--- src/rtl/serial_subtractor.sv ---
// -----------------------------------------------------------------------------
// serial_subtractor
//   Bit-serial WIDTH-bit unsigned subtractor (a - b), LSB first, one bit per
//   clock through a single full-subtractor cell. A start/done handshake
//   launches an operation and flags its completion. DiffBout carries the
//   WIDTH-bit difference with the borrow-out in its MSB.
//
//   Optional feature macro: SERIAL_SUB_OVF_EN
//     When defined, adds output 'ovf': two's-complement overflow of a - b,
//     registered together with DiffBout at completion.
// -----------------------------------------------------------------------------
module serial_subtractor #(
   parameter int WIDTH = 7
) (
   input  logic             clk,
   input  logic             rst_n,
   input  logic             start,
   input  logic [WIDTH-1:0] a,
   input  logic [WIDTH-1:0] b,
   output logic             ready,
   output logic             busy,
   output logic             done,
   output logic [WIDTH:0]   DiffBout
`ifdef SERIAL_SUB_OVF_EN
   ,
   output logic             ovf
`endif
);

   localparam int CNT_W = (WIDTH > 1) ? $clog2(WIDTH) : 1;
   localparam logic [CNT_W-1:0] LAST_CNT = CNT_W'(WIDTH - 1);

   typedef enum logic [1:0] {
      ST_IDLE = 2'b00,
      ST_RUN  = 2'b01,
      ST_DONE = 2'b10
   } state_t;

   // One full-subtractor cell: returns {borrow_out, difference}.
   function automatic logic [1:0] full_sub(input logic x, input logic y, input logic bin);
      logic d;
      logic bout;
      d    = x ^ y ^ bin;
      bout = (~x & y) | (~(x ^ y) & bin);
      return {bout, d};
   endfunction

   state_t             state_r;
   state_t             state_nx_s;
   logic [WIDTH-1:0]   a_sh_r;
   logic [WIDTH-1:0]   b_sh_r;
   logic [WIDTH-1:0]   diff_sh_r;
   logic               br_r;
   logic [CNT_W-1:0]   count_r;
   logic               load_s;
   logic               shift_s;
   logic               finish_s;
   logic [1:0]         fs_s;

   // The single cell evaluated on the current LSBs and the stored borrow.
   always_comb begin
      fs_s = full_sub(a_sh_r[0], b_sh_r[0], br_r);
   end

   // Next-state and datapath control decode.
   always_comb begin
      state_nx_s = state_r;
      load_s     = 1'b0;
      shift_s    = 1'b0;
      finish_s   = 1'b0;
      case (state_r)
         ST_IDLE, ST_DONE: begin
            // DONE accepts a new start exactly like IDLE (back-to-back).
            if (start) begin
               load_s     = 1'b1;
               state_nx_s = ST_RUN;
            end else begin
               state_nx_s = ST_IDLE;
            end
         end
         ST_RUN: begin
            shift_s = 1'b1;
            if (count_r == LAST_CNT) begin
               finish_s   = 1'b1;
               state_nx_s = ST_DONE;
            end else begin
               state_nx_s = ST_RUN;
            end
         end
         default: begin
            state_nx_s = ST_IDLE;
         end
      endcase
   end

   // FSM state register.
   always_ff @(posedge clk or negedge rst_n) begin
      if (!rst_n) begin
         state_r <= ST_IDLE;
      end else begin
         state_r <= state_nx_s;
      end
   end

   // Operand/difference shift registers, borrow flop and bit counter.
   always_ff @(posedge clk or negedge rst_n) begin
      if (!rst_n) begin
         a_sh_r    <= '0;
         b_sh_r    <= '0;
         diff_sh_r <= '0;
         br_r      <= 1'b0;
         count_r   <= '0;
      end else if (load_s) begin
         a_sh_r    <= a;
         b_sh_r    <= b;
         diff_sh_r <= '0;
         br_r      <= 1'b0;
         count_r   <= '0;
      end else if (shift_s) begin
         a_sh_r    <= {1'b0, a_sh_r[WIDTH-1:1]};
         b_sh_r    <= {1'b0, b_sh_r[WIDTH-1:1]};
         diff_sh_r <= {fs_s[0], diff_sh_r[WIDTH-1:1]};
         br_r      <= fs_s[1];
         count_r   <= count_r + CNT_W'(1);
      end else begin
         a_sh_r    <= a_sh_r;
         b_sh_r    <= b_sh_r;
         diff_sh_r <= diff_sh_r;
         br_r      <= br_r;
         count_r   <= count_r;
      end
   end

   // Result register: only updated on the edge that processes the last bit,
   // so no partial difference is ever visible on DiffBout.
   always_ff @(posedge clk or negedge rst_n) begin
      if (!rst_n) begin
         DiffBout <= '0;
      end else if (finish_s) begin
         DiffBout <= {fs_s[1], fs_s[0], diff_sh_r[WIDTH-1:1]};
      end else begin
         DiffBout <= DiffBout;
      end
   end

`ifdef SERIAL_SUB_OVF_EN
   // Signed overflow: on the final bit a_sh_r[0]/b_sh_r[0] are the operand
   // sign bits and fs_s[0] is the result sign bit.
   always_ff @(posedge clk or negedge rst_n) begin
      if (!rst_n) begin
         ovf <= 1'b0;
      end else if (finish_s) begin
         ovf <= (a_sh_r[0] != b_sh_r[0]) && (fs_s[0] != a_sh_r[0]);
      end else begin
         ovf <= ovf;
      end
   end
`endif

   // Registered handshake outputs derived from the next state.
   always_ff @(posedge clk or negedge rst_n) begin
      if (!rst_n) begin
         ready <= 1'b1;
         busy  <= 1'b0;
         done  <= 1'b0;
      end else begin
         ready <= (state_nx_s != ST_RUN);
         busy  <= (state_nx_s == ST_RUN);
         done  <= finish_s;
      end
   end

endmodule

--- config.mk ---
export PLATFORM = asap7
export DESIGN_NAME = serial_subtractor
export DESIGN_NICKNAME = d
export VERILOG_FILES = /design/src/rtl/serial_subtractor.sv
export SDC_FILE = /design/constraint.sdc
export NUM_CORES = 1
export LEC_CHECK = 0
export ABC_AREA = 1
export BUFFER_PORTS_ARGS = -buffer_cell BUFx2_ASAP7_75t_R
export CORE_ASPECT_RATIO = 0.6
export CORE_MARGIN = 1
export CORE_UTILIZATION = 34
export CORNER = TC
export CTS_CLUSTER_DIAMETER = 10
export CTS_CLUSTER_SIZE = 40
export DETAILED_ROUTE_END_ITERATION = 12
export PLACE_DENSITY = 0.65
export REMOVE_ABC_BUFFERS = 1
export SETUP_SLACK_MARGIN = 50.0
export SLEW_MARGIN = 10
export SYNTH_ARGS = -nofsm -noshare
export SYNTH_HDL_FRONTEND = slang
export SYNTH_SLANG_ARGS = --single-unit
--- constraint.sdc ---
# times in ps, capacitances in fF
create_clock -name clk -period 610 [get_ports clk]
set_input_delay 122 -clock clk [delete_from_list [all_inputs] [get_ports clk]]
set_output_delay 122 -clock clk [all_outputs]
set_load 2 [all_outputs]
==> flow_metrics.env, run 1 <==
export IMPL_wl_per_cell_microns=1.57
export IMPL_clk_pin_slew_ps=21
export IMPL_clk_latency_ps=54
export IMPL_die_h_microns=8.92
export IMPL_place_congestion=0.495
export IMPL_ys_ff_latch=35
export IMPL_via_per_inst=5.71
export IMPL_rows=25
export IMPL_whs_path_depth=3
export IMPL_cp_startpoint="busy"
export IMPL_tns_ps=0
export IMPL_mappedNetlistArea_sq_um=27.1
export IMPL_ant_nets=0
export IMPL_cts_path_max_buffers=2
export IMPL_grt_pass1_vias=1670
export IMPL_firstDrtPassIters=2
export IMPL_drc_errors=0
export IMPL_cp_slowest_cell="DFFASRHQNx1"
export IMPL_htreeDepth=2
export IMPL_fmax_ghz=2.84
export IMPL_grt_pass1_wl_microns=777
export IMPL_cts_tree="built"
export IMPL_fp_dieW_microns=13.5
export IMPL_rsz0062_at_grt="no"
export IMPL_grt_max_degree=36
export IMPL_routed_wl_microns=467
export IMPL_cts_resized=0
export IMPL_cp_max_fo=10
export IMPL_fin_crit_ps=352
export IMPL_irDropWorstVdd_mv=2.86
export IMPL_synth_cell_type_count=24
export IMPL_finalHoldViolCount=0
export IMPL_cts_setup_buffers=0
export IMPL_dieArea_sq_um=121
export IMPL_hp_class="reg -> reg"
export IMPL_numPortBuffers=27
export IMPL_ctsRootBufferMaster="BUFx4"
export IMPL_netlist_instances=186
export IMPL_antenna_cells=0
export IMPL_status="completed"
export IMPL_skew_ps=3.12
export IMPL_post_dp_hpwl_microns=337
export IMPL_cts_sinks=35
export IMPL_wl_m4_microns=43
export IMPL_tightest_slew_ps=156
export IMPL_r2r_start="done"
export IMPL_cap_violations=0
export IMPL_setup_viol=0
export IMPL_drive_gt1_frac=0.177
export IMPL_max_slew_margin=0.513
export IMPL_drtIter0Drc=42
export IMPL_wl_m2_microns=215
export IMPL_initial_core_util=0.349
export IMPL_crit_chain="INVx1 > BUFx2"
export IMPL_grt_ovfl_total=0
export IMPL_p_leak_uw=0.0185
export IMPL_critPathKind="reg -> out"
export IMPL_dpl_cell_area_sq_um=31.4
export IMPL_powerDensity_nw_per_um2=11600
export IMPL_nets=266
export IMPL_core_area_sq_um=77.6
export IMPL_drv_slew=0
export IMPL_worstHoldStart="a_sh_r[1]"
export IMPL_cp_data_arrival_time_ps=230
export IMPL_area_delta_synth_final_pct=19.2
export IMPL_critical_path_max_stage_delay_ps=84
export IMPL_final_area_sq_um=32.3
export IMPL_synth_area_per_cell_sq_um=0.146
export IMPL_fill_cells=397
export IMPL_dr_wl_m3_microns=189
export IMPL_cts_buffers=5
export IMPL_finalCritPeriodShare=0.577
export IMPL_yosysWarningCount=1
export IMPL_ioPinCount=28
export IMPL_num_vias=1701
export IMPL_critPathRequiredTime_ps=488
export IMPL_synth_seq_area_share=0.489
export IMPL_ctsHoldBuffers=0
export IMPL_grt_total_usage=0.0519
export IMPL_worst_setup_path_start_kind="flop"
export IMPL_end_kind="output port"
export IMPL_r2r_cells=5
==> registers in the layout, summed over array words and instances (netlist names) <==
signal and count:
DiffBout 8, a_sh_r 7, b_sh_r 7, br_r 1, busy 1, count_r 3
diff_sh_r 6, done 1, ready 1
==> power by group <==
group	internal, uW	switching [uW]	leakage (uW)	total (uW)
registers	114	16.5	0.00601	131
logic	68.5	126	0.0113	194
clock network	27.1	22.0	0.00114	49.1
total	210	164	0.0185	374
==> final cells by class <==
type | instances | area, sq um | area share
well taps | 50 | 1.46 | 0.0451
repair buffers | 27 | 1.97 | 0.0609
tie cells | 35 | 1.53 | 0.0473
flip-flops and latches | 35 | 13.3 | 0.410
multi-input cells | 106 | 11.5 | 0.354
clock buffers | 7 | 0.889 | 0.0275
inverters | 38 | 1.76 | 0.0546
==> placed cells by master, fill, tap and decap left out <==
master,count
NAND2x2,1
BUFx4,5
NAND3x1,1
BUFx2,27
INVx4,2
NOR3x1,9
FAx1,1
AOI21x1,18
AOI22x1,3
BUFx10,1
AND2x2,1
NOR2x1,21
OAI21x1,10
DFFASRHQNx1,35
OR3x1,1
BUFx8,1
AND2x4,1
NOR2x2,4
INVx2,1
AND3x1,10
NAND2x1,14
AO21x1,11
TIEHIx1,35
INVx1,35
==> metrics by stage <==
step / setup WS (ps) / hold WS [ps] / instances / total power (uW) / util
floorplan: 314 / 67.9 / 214 / 296 / -
global placement: 284 / 70.1 / 291 / 327 / 0.405
CTS: 257 / 69.4 / 298 / 378 / 0.417
detailed placement: 277 / 69.9 / 291 / 329 / 0.405
global route: 248 / 71.9 / 298 / 391 / 0.417
finish: 258 / 68.7 / 298 / 374 / 0.417
==> critical path: cells and delay by family, from the launching register on <==
kind	cells	cell delay, ps
buf+inv	2	89
flops	1	84
==> synth_stat cells (all sizes together) <==
cell / n / area, sq um
INV: 38 / 1.76
DFFASRHQN: 35 / 13.3
NOR2: 25 / 2.42
AOI21: 18 / 2.10
NAND2: 15 / 1.37
AO21: 11 / 0.962
AND3: 10 / 0.875
OAI21: 10 / 1.17
NOR3: 9 / 1.44
BUF: 6 / 0.583
AOI22: 3 / 0.437
AND2: 2 / 0.233
FA: 1 / 0.204
NAND3: 1 / 0.160
OR3: 1 / 0.0875
TIEHI: 1 / 0.0437
==> per-layer routing <==
layer  GRT usage  vias to the layer above  part of all wire
M5        0.0185                        0             0.039
M7             0                        -                 0
M6             0                        0                 0
M2         0.126                      932              0.46
M4        0.0240                       21             0.092
M3        0.0876                       84              0.40
M1             -                      664                 -
==> kinds of logic after synthesis <==
family / share of synthesized area
AOI/OAI and AO/OA: 0.172
adders and majority gates: 0.00753
buffers and inverters: 0.0866
DFF: 0.489
other: 0.00161
and+or+nand+nor: 0.243
==> path summary, 6_finish.rpt <==
path | slack (ps) | end
min in group asynchronous | 94 | DiffBout[5]
min | 69 | a_sh_r[0]
max reg2reg | 269 | b_sh_r[5]
max | 258 | busy
max in group asynchronous | 444 | ready
min reg2reg | 69 | a_sh_r[0]
Power figures use the tool's default switching activity.
==> run 2, diff against run 1 <==
- ABC_AREA: 1 -> 0
- PLACE_DENSITY: 0.65 -> 0.67
- clock period: 610 -> 310 ps (I/O delays scaled with it)
==> flow_metrics.env, run 2 <==
export IMPL_r2r_start="busy"
export IMPL_r2r_end="DiffBout[2]"
export IMPL_crit_chain="BUFx3 > OR5x2 > AND2x2 > AOI21x1"
export IMPL_wl_m4_microns=54
export IMPL_fill_cells=356
export IMPL_yosysWarningCount=1
export IMPL_initial_core_util=0.351
export IMPL_final_area_sq_um=28.7
export IMPL_synth_top_cell_by_area="DFFASRHQNx1"
export IMPL_end_kind="flop"
export IMPL_cts_buffers=5
export IMPL_ctsHoldBuffers=0
export IMPL_skew_ps=6.02
export IMPL_fin_crit_ps=255
export IMPL_synth_seq_area_share=0.578
export IMPL_cts_sinks=35
export IMPL_nets=231
export IMPL_critPathKind="reg -> reg"
export IMPL_place_congestion=0.518
export IMPL_finalHoldViolCount=0
export IMPL_dpl_cell_area_sq_um=27.7
export IMPL_critPathTopFamily="simple AND/OR/NAND/NOR gates"
export IMPL_async_reset_ff_frac=1.00
export IMPL_clk_latency_ps=53
export IMPL_die_h_microns=8.36
export IMPL_grt_ovfl_total=0
export IMPL_irDropWorstVdd_mv=7.94
export IMPL_drive_gt1_frac=0.294
export IMPL_htreeDepth=2
export IMPL_ant_nets=0
export IMPL_rrSetupSlack_ps=55
export IMPL_synth_cell_type_count=24
export IMPL_ioPinCount=28
export IMPL_num_vias=1606
export IMPL_cts_path_max_buffers=2
export IMPL_ctsRootBufferMaster="BUFx2"
export IMPL_cp_data_arrival_time_ps=287
export IMPL_netlist_instances=143
export IMPL_fmax_ghz=3.93
export IMPL_p_seq_frac=0.407
export IMPL_p_int_uw=412
export IMPL_top_register="DiffBout"
export IMPL_area_delta_synth_final_pct=25.0
export IMPL_final_cell_mix="DFFASRHQNx1, TIEHIx1, BUFx2"
export IMPL_crit_end="DiffBout[2]"
export IMPL_tightest_slew_ps=120
export IMPL_path_buf_inv=1
export IMPL_synth_top_area_frac=0.578
export IMPL_antenna_cells=0
export IMPL_powerDensity_nw_per_um2=23200
export IMPL_drtIter0Drc=33
export IMPL_cap_violations=0
export IMPL_dr_wl_m3_microns=182
export IMPL_grt_total_usage=0.0555
export IMPL_largest_reg_flops=8
export IMPL_p_leak_uw=0.0164
export IMPL_critPathRequiredTime_ps=343
export IMPL_fp_dieW_microns=12.6
export IMPL_drc_errors=0
export IMPL_wl_per_cell_microns=1.70
export IMPL_cp_startpoint="busy"
export IMPL_dieArea_sq_um=105
export IMPL_status="completed"
export IMPL_max_slew_margin=0.625
export IMPL_setup_viol=0
export IMPL_swShare=0.380
export IMPL_ys_ff_latch=35
export IMPL_r2r_cells=4
export IMPL_rsz0062_at_grt="no"
export IMPL_ys_top_cells_by_area="DFFASRHQNx1, AOI21x1, INVx1"
export IMPL_mappedNetlistArea_sq_um=22.9
export IMPL_via_per_inst=6.18
export IMPL_cp_slowest_cell="OR5x2"
export IMPL_combPwrFrac=0.473
export IMPL_drv_slew=0
export IMPL_crit_cells=4
export IMPL_largest_registers="DiffBout (8), a_sh_r (7), b_sh_r (7)"
export IMPL_grt_pass1_vias=1451
export IMPL_rows=23
export IMPL_wl_m2_microns=194
export IMPL_post_dp_hpwl_microns=332
export IMPL_tns_ps=0
export IMPL_synth_area_per_cell_sq_um=0.160
export IMPL_worst_setup_path_start_kind="flop"
export IMPL_finalCritPeriodShare=0.821
export IMPL_routed_wl_microns=443
export IMPL_cp_max_fo=11
export IMPL_critical_path_max_stage_delay_ps=81
export IMPL_p_sw_uw=253
export IMPL_synth_common_cells="DFFASRHQNx1, INVx1, AND2x2, AO21x1, AOI21x1"
export IMPL_clkPwrFrac=0.120
export IMPL_grt_pass1_wl_microns=722
export IMPL_cts_tree="built"
export IMPL_core_area_sq_um=65.4
export IMPL_clk_pin_slew_ps=35
export IMPL_hp_class="in -> reg"
export IMPL_grt_max_degree=27
export IMPL_yosysMostFrequentCell="DFFASRHQNx1"
export IMPL_firstDrtPassIters=2
export IMPL_numPortBuffers=27
export IMPL_synth_top_flop_cell="DFFASRHQNx1"
run 2: cell count changes after synthesis, moves of 3 or more:
cell	delta
AND2x2	+10
AND3x1	-5
AO221x1	+4
AO32x1	+8
AOI21x1	-8
AOI22x1	-3
INVx1	-10
NAND2x1	-11
NOR2x1	-12
NOR2x2	-4
NOR3x1	-9
OAI21x1	-10
OAI22x1	+6
run 2: worst register-to-register path, stage by stage, from the launching register on:
cell         delay [ps]
DFFASRHQNx1          73
BUFx3                31
OR5x2                82
AND2x2               36
AOI21x1              12
run 2: what timing repair did:
item,4_1_cts,5_1_grt
endpoints found under the setup margin,3,9
gates resized for setup,2,1
setup buffers,2,0
run 2: worst min path at each step:
| stage | startpoint | endpoint | cells after the start |
|---|---|---|---|
| after detailed placement | br_r | br_r | 1 |
| after floorplan | rst_n | ready | 0 |
| after global routing | b[3] | b_sh_r[3] | 3 |
| after global placement | diff_sh_r[6] | diff_sh_r[5] | 1 |
| after CTS | b[3] | b_sh_r[3] | 3 |
| final | b[3] | b_sh_r[3] | 3 |
run 2: layer usage:
layer | global-route usage | up-vias | share of wire
M7 | 0 | - | 0
M6 | 0 | 0 | 0
M4 | 0.0227 | 16 | 0.12
M1 | - | 577 | -
M3 | 0.0900 | 107 | 0.41
M2 | 0.143 | 906 | 0.44
M5 | 0.0193 | 0 | 0.027
run 2: area by class of cell:
type	instances	area [sq um]	area share
Sequential cell	35	13.3	0.462
Multi-Input combinational cell	74	7.92	0.276
Timing Repair Buffer	35	2.67	0.0930
Tie cell	35	1.53	0.0534
Tap cell	46	1.34	0.0467
Inverter	27	1.24	0.0432
Clock buffer	7	0.642	0.0224
Clock inverter	1	0.0875	0.00305
run 2: stage by stage:
step / cells / hold WS, ps / setup WS, ps / utilization / power (uW)
global route: 260 / 20.1 / 50.2 / 0.439 / 693
CTS: 260 / 20.7 / 45.1 / 0.439 / 668
detailed placement: 250 / 57.9 / 47.8 / 0.424 / 583
floorplan: 171 / 35.3 / 23.3 / - / 512
finish: 260 / 21.4 / 55.4 / 0.439 / 665
global placement: 250 / 57.3 / 53.1 / 0.424 / 579
run 2: power by group through the flow:
stage	clock network (uW)	logic (uW)	registers (uW)
after CTS	81.1	316	271
after global routing	84.9	333	275
after floorplan	0	241	271
after global placement	0	303	276
final	79.7	315	271
after detailed placement	0	306	277
run 2: logic make-up (layout without fill, tap and decap cells):
group	Yosys count	after routing	synth area share
buffers and inverters	33	70	0.0762
adder cells (fa/ha/maj)	1	1	0.00889
AO/OA/AOI/OAI	41	41	0.206
other	1	35	0.00191
flip-flops	35	35	0.578
XOR/XNOR	1	1	0.00699
AND/OR/NAND/NOR	31	31	0.122
==> run 3, diff against run 2 <==
- ABC_AREA: 0 -> 1
- PLACE_DENSITY: 0.67 -> 0.65
- clock period: 310 -> 255 ps (I/O delays scaled with it)
==> flow_metrics.env, run 3 (synthesis results as in run 1) <==
export IMPL_worst_setup_path_start_kind="flop"
export IMPL_final_cell_mix="DFFASRHQNx1, TIEHIx1, INVx1"
export IMPL_grt_ovfl_total=0
export IMPL_p_seq_frac=0.286
export IMPL_dieArea_sq_um=121
export IMPL_drv_slew=0
export IMPL_skew_ps=3.03
export IMPL_htreeDepth=2
export IMPL_ctsRootBufferMaster="BUFx4"
export IMPL_initial_core_util=0.349
export IMPL_clkPwrFrac=0.110
export IMPL_clk_pin_slew_ps=21
export IMPL_finalCritPeriodShare=0.844
export IMPL_die_h_microns=8.92
export IMPL_crit_chain="INVx4 > BUFx6f"
export IMPL_wl_per_cell_microns=1.57
export IMPL_cp_slowest_cell="DFFASRHQNx1"
export IMPL_largest_registers="DiffBout (8), a_sh_r (7), b_sh_r (7)"
export IMPL_num_vias=1867
export IMPL_largest_reg_flops=8
export IMPL_r2r_start="busy"
export IMPL_dpl_cell_area_sq_um=32.3
export IMPL_irDropWorstVdd_mv=6.92
export IMPL_cts_tree="built"
export IMPL_cp_startpoint="done"
export IMPL_grt_pass1_wl_microns=839
export IMPL_cp_max_fo=2
export IMPL_area_delta_synth_final_pct=36.6
export IMPL_ant_nets=0
export IMPL_drtIter0Drc=16
export IMPL_end_kind="output port"
export IMPL_p_int_uw=632
export IMPL_p_leak_uw=0.0257
export IMPL_numPortBuffers=27
export IMPL_grt_pass1_vias=1770
export IMPL_routed_wl_microns=520
export IMPL_cts_path_max_buffers=2
export IMPL_rsz0062_at_grt="yes"
export IMPL_fin_crit_ps=215
export IMPL_drc_errors=0
export IMPL_via_per_inst=5.62
export IMPL_critPathRequiredTime_ps=204
export IMPL_critPathTopFamily="flip-flops"
export IMPL_max_slew_margin=0.671
export IMPL_cap_violations=0
export IMPL_grt_total_usage=0.0567
export IMPL_ctsHoldBuffers=0
export IMPL_path_buf_inv=2
export IMPL_combPwrFrac=0.604
export IMPL_r2r_cells=6
export IMPL_fmax_ghz=4.65
export IMPL_critPathKind="reg -> out"
export IMPL_top_register="DiffBout"
export IMPL_r2r_end="a_sh_r[2]"
export IMPL_firstDrtPassIters=3
export IMPL_final_area_sq_um=37.0
export IMPL_core_area_sq_um=77.6
export IMPL_cp_data_arrival_time_ps=164
export IMPL_crit_end="done"
export IMPL_place_congestion=0.529
export IMPL_hp_class="in -> async"
export IMPL_powerDensity_nw_per_um2=29100
export IMPL_swShare=0.414
export IMPL_drive_gt1_frac=0.319
export IMPL_antenna_cells=0
export IMPL_rrSetupSlack_ps=43
export IMPL_cts_sinks=35
export IMPL_whs_ps=6.55
export IMPL_fp_dieW_microns=13.5
export IMPL_setup_viol=0
export IMPL_tightest_slew_ps=105
export IMPL_status="completed"
export IMPL_clk_latency_ps=55
export IMPL_rows=25
export IMPL_p_sw_uw=447
export IMPL_cts_buffers=5
export IMPL_nets=299
export IMPL_critical_path_max_stage_delay_ps=74
export IMPL_grt_max_degree=22
export IMPL_crit_cells=2
export IMPL_post_dp_hpwl_microns=359
export IMPL_ioPinCount=28
export IMPL_finalHoldViolCount=0
[run 3: stage by stage]
step	setup TNS (ps)	std cells	util	power (uW)	setup WS, ps
6_report	0	332	0.477	1080	39.8
5_1_grt	0	332	0.477	1120	34.6
4_1_cts	0	328	0.466	1040	39.5
3_5_place_dp	0	299	0.416	810	35.6
3_3_place_gp	0	299	0.416	806	35.8
2_1_floorplan	-966	214	-	707	-41.1
[run 3: routing by layer]
metal	vias to the layer above	share of wire	wire (microns)	global-route usage
M7	-	0	0	0
M6	0	0	0	0
M5	0	0.025	13	0.0123
M4	18	0.12	60	0.0293
M3	112	0.44	230	0.0982
M2	1006	0.42	216	0.138
M1	731	-	-	-
[run 3: layout make-up]
cell class	instances	area, sq um
Sequential cell	35	13.3
Clock buffer	8	0.933
Tie cell	35	1.53
Fill cell	406	40.6
Multi-Input combinational cell	106	12.0
Tap cell	50	1.46
Inverter	38	1.84
Timing Repair Buffer	60	6.01
[run 3: power by group through the flow]
stage | Sequential, uW | Combinational [uW] | Clock, uW
3_5_place_dp | 316 | 494 | 0
2_1_floorplan | 314 | 393 | 0
4_1_cts | 309 | 614 | 121
5_1_grt | 313 | 683 | 126
3_3_place_gp | 314 | 492 | 0
6_report | 308 | 652 | 119
[run 3: how the worst min path moves through the flow]
stage                          from           to  slack, ps  depth (start not counted)
after CTS                     rst_n  DiffBout[4]          8                          1
after global routing          rst_n    a_sh_r[4]          8                          1
after global placement    a_sh_r[3]    a_sh_r[2]         69                          3
after floorplan               rst_n        ready         24                          0
after detailed placement      rst_n  DiffBout[4]         70                          1
final                         rst_n   count_r[2]          7                          1
[run 3: timing repair]
item,in CTS,in global routing
pin swaps,4,2
gates resized for setup,23,15
setup buffers,19,4
gates cloned,2,0
endpoints found under the setup margin,38,44
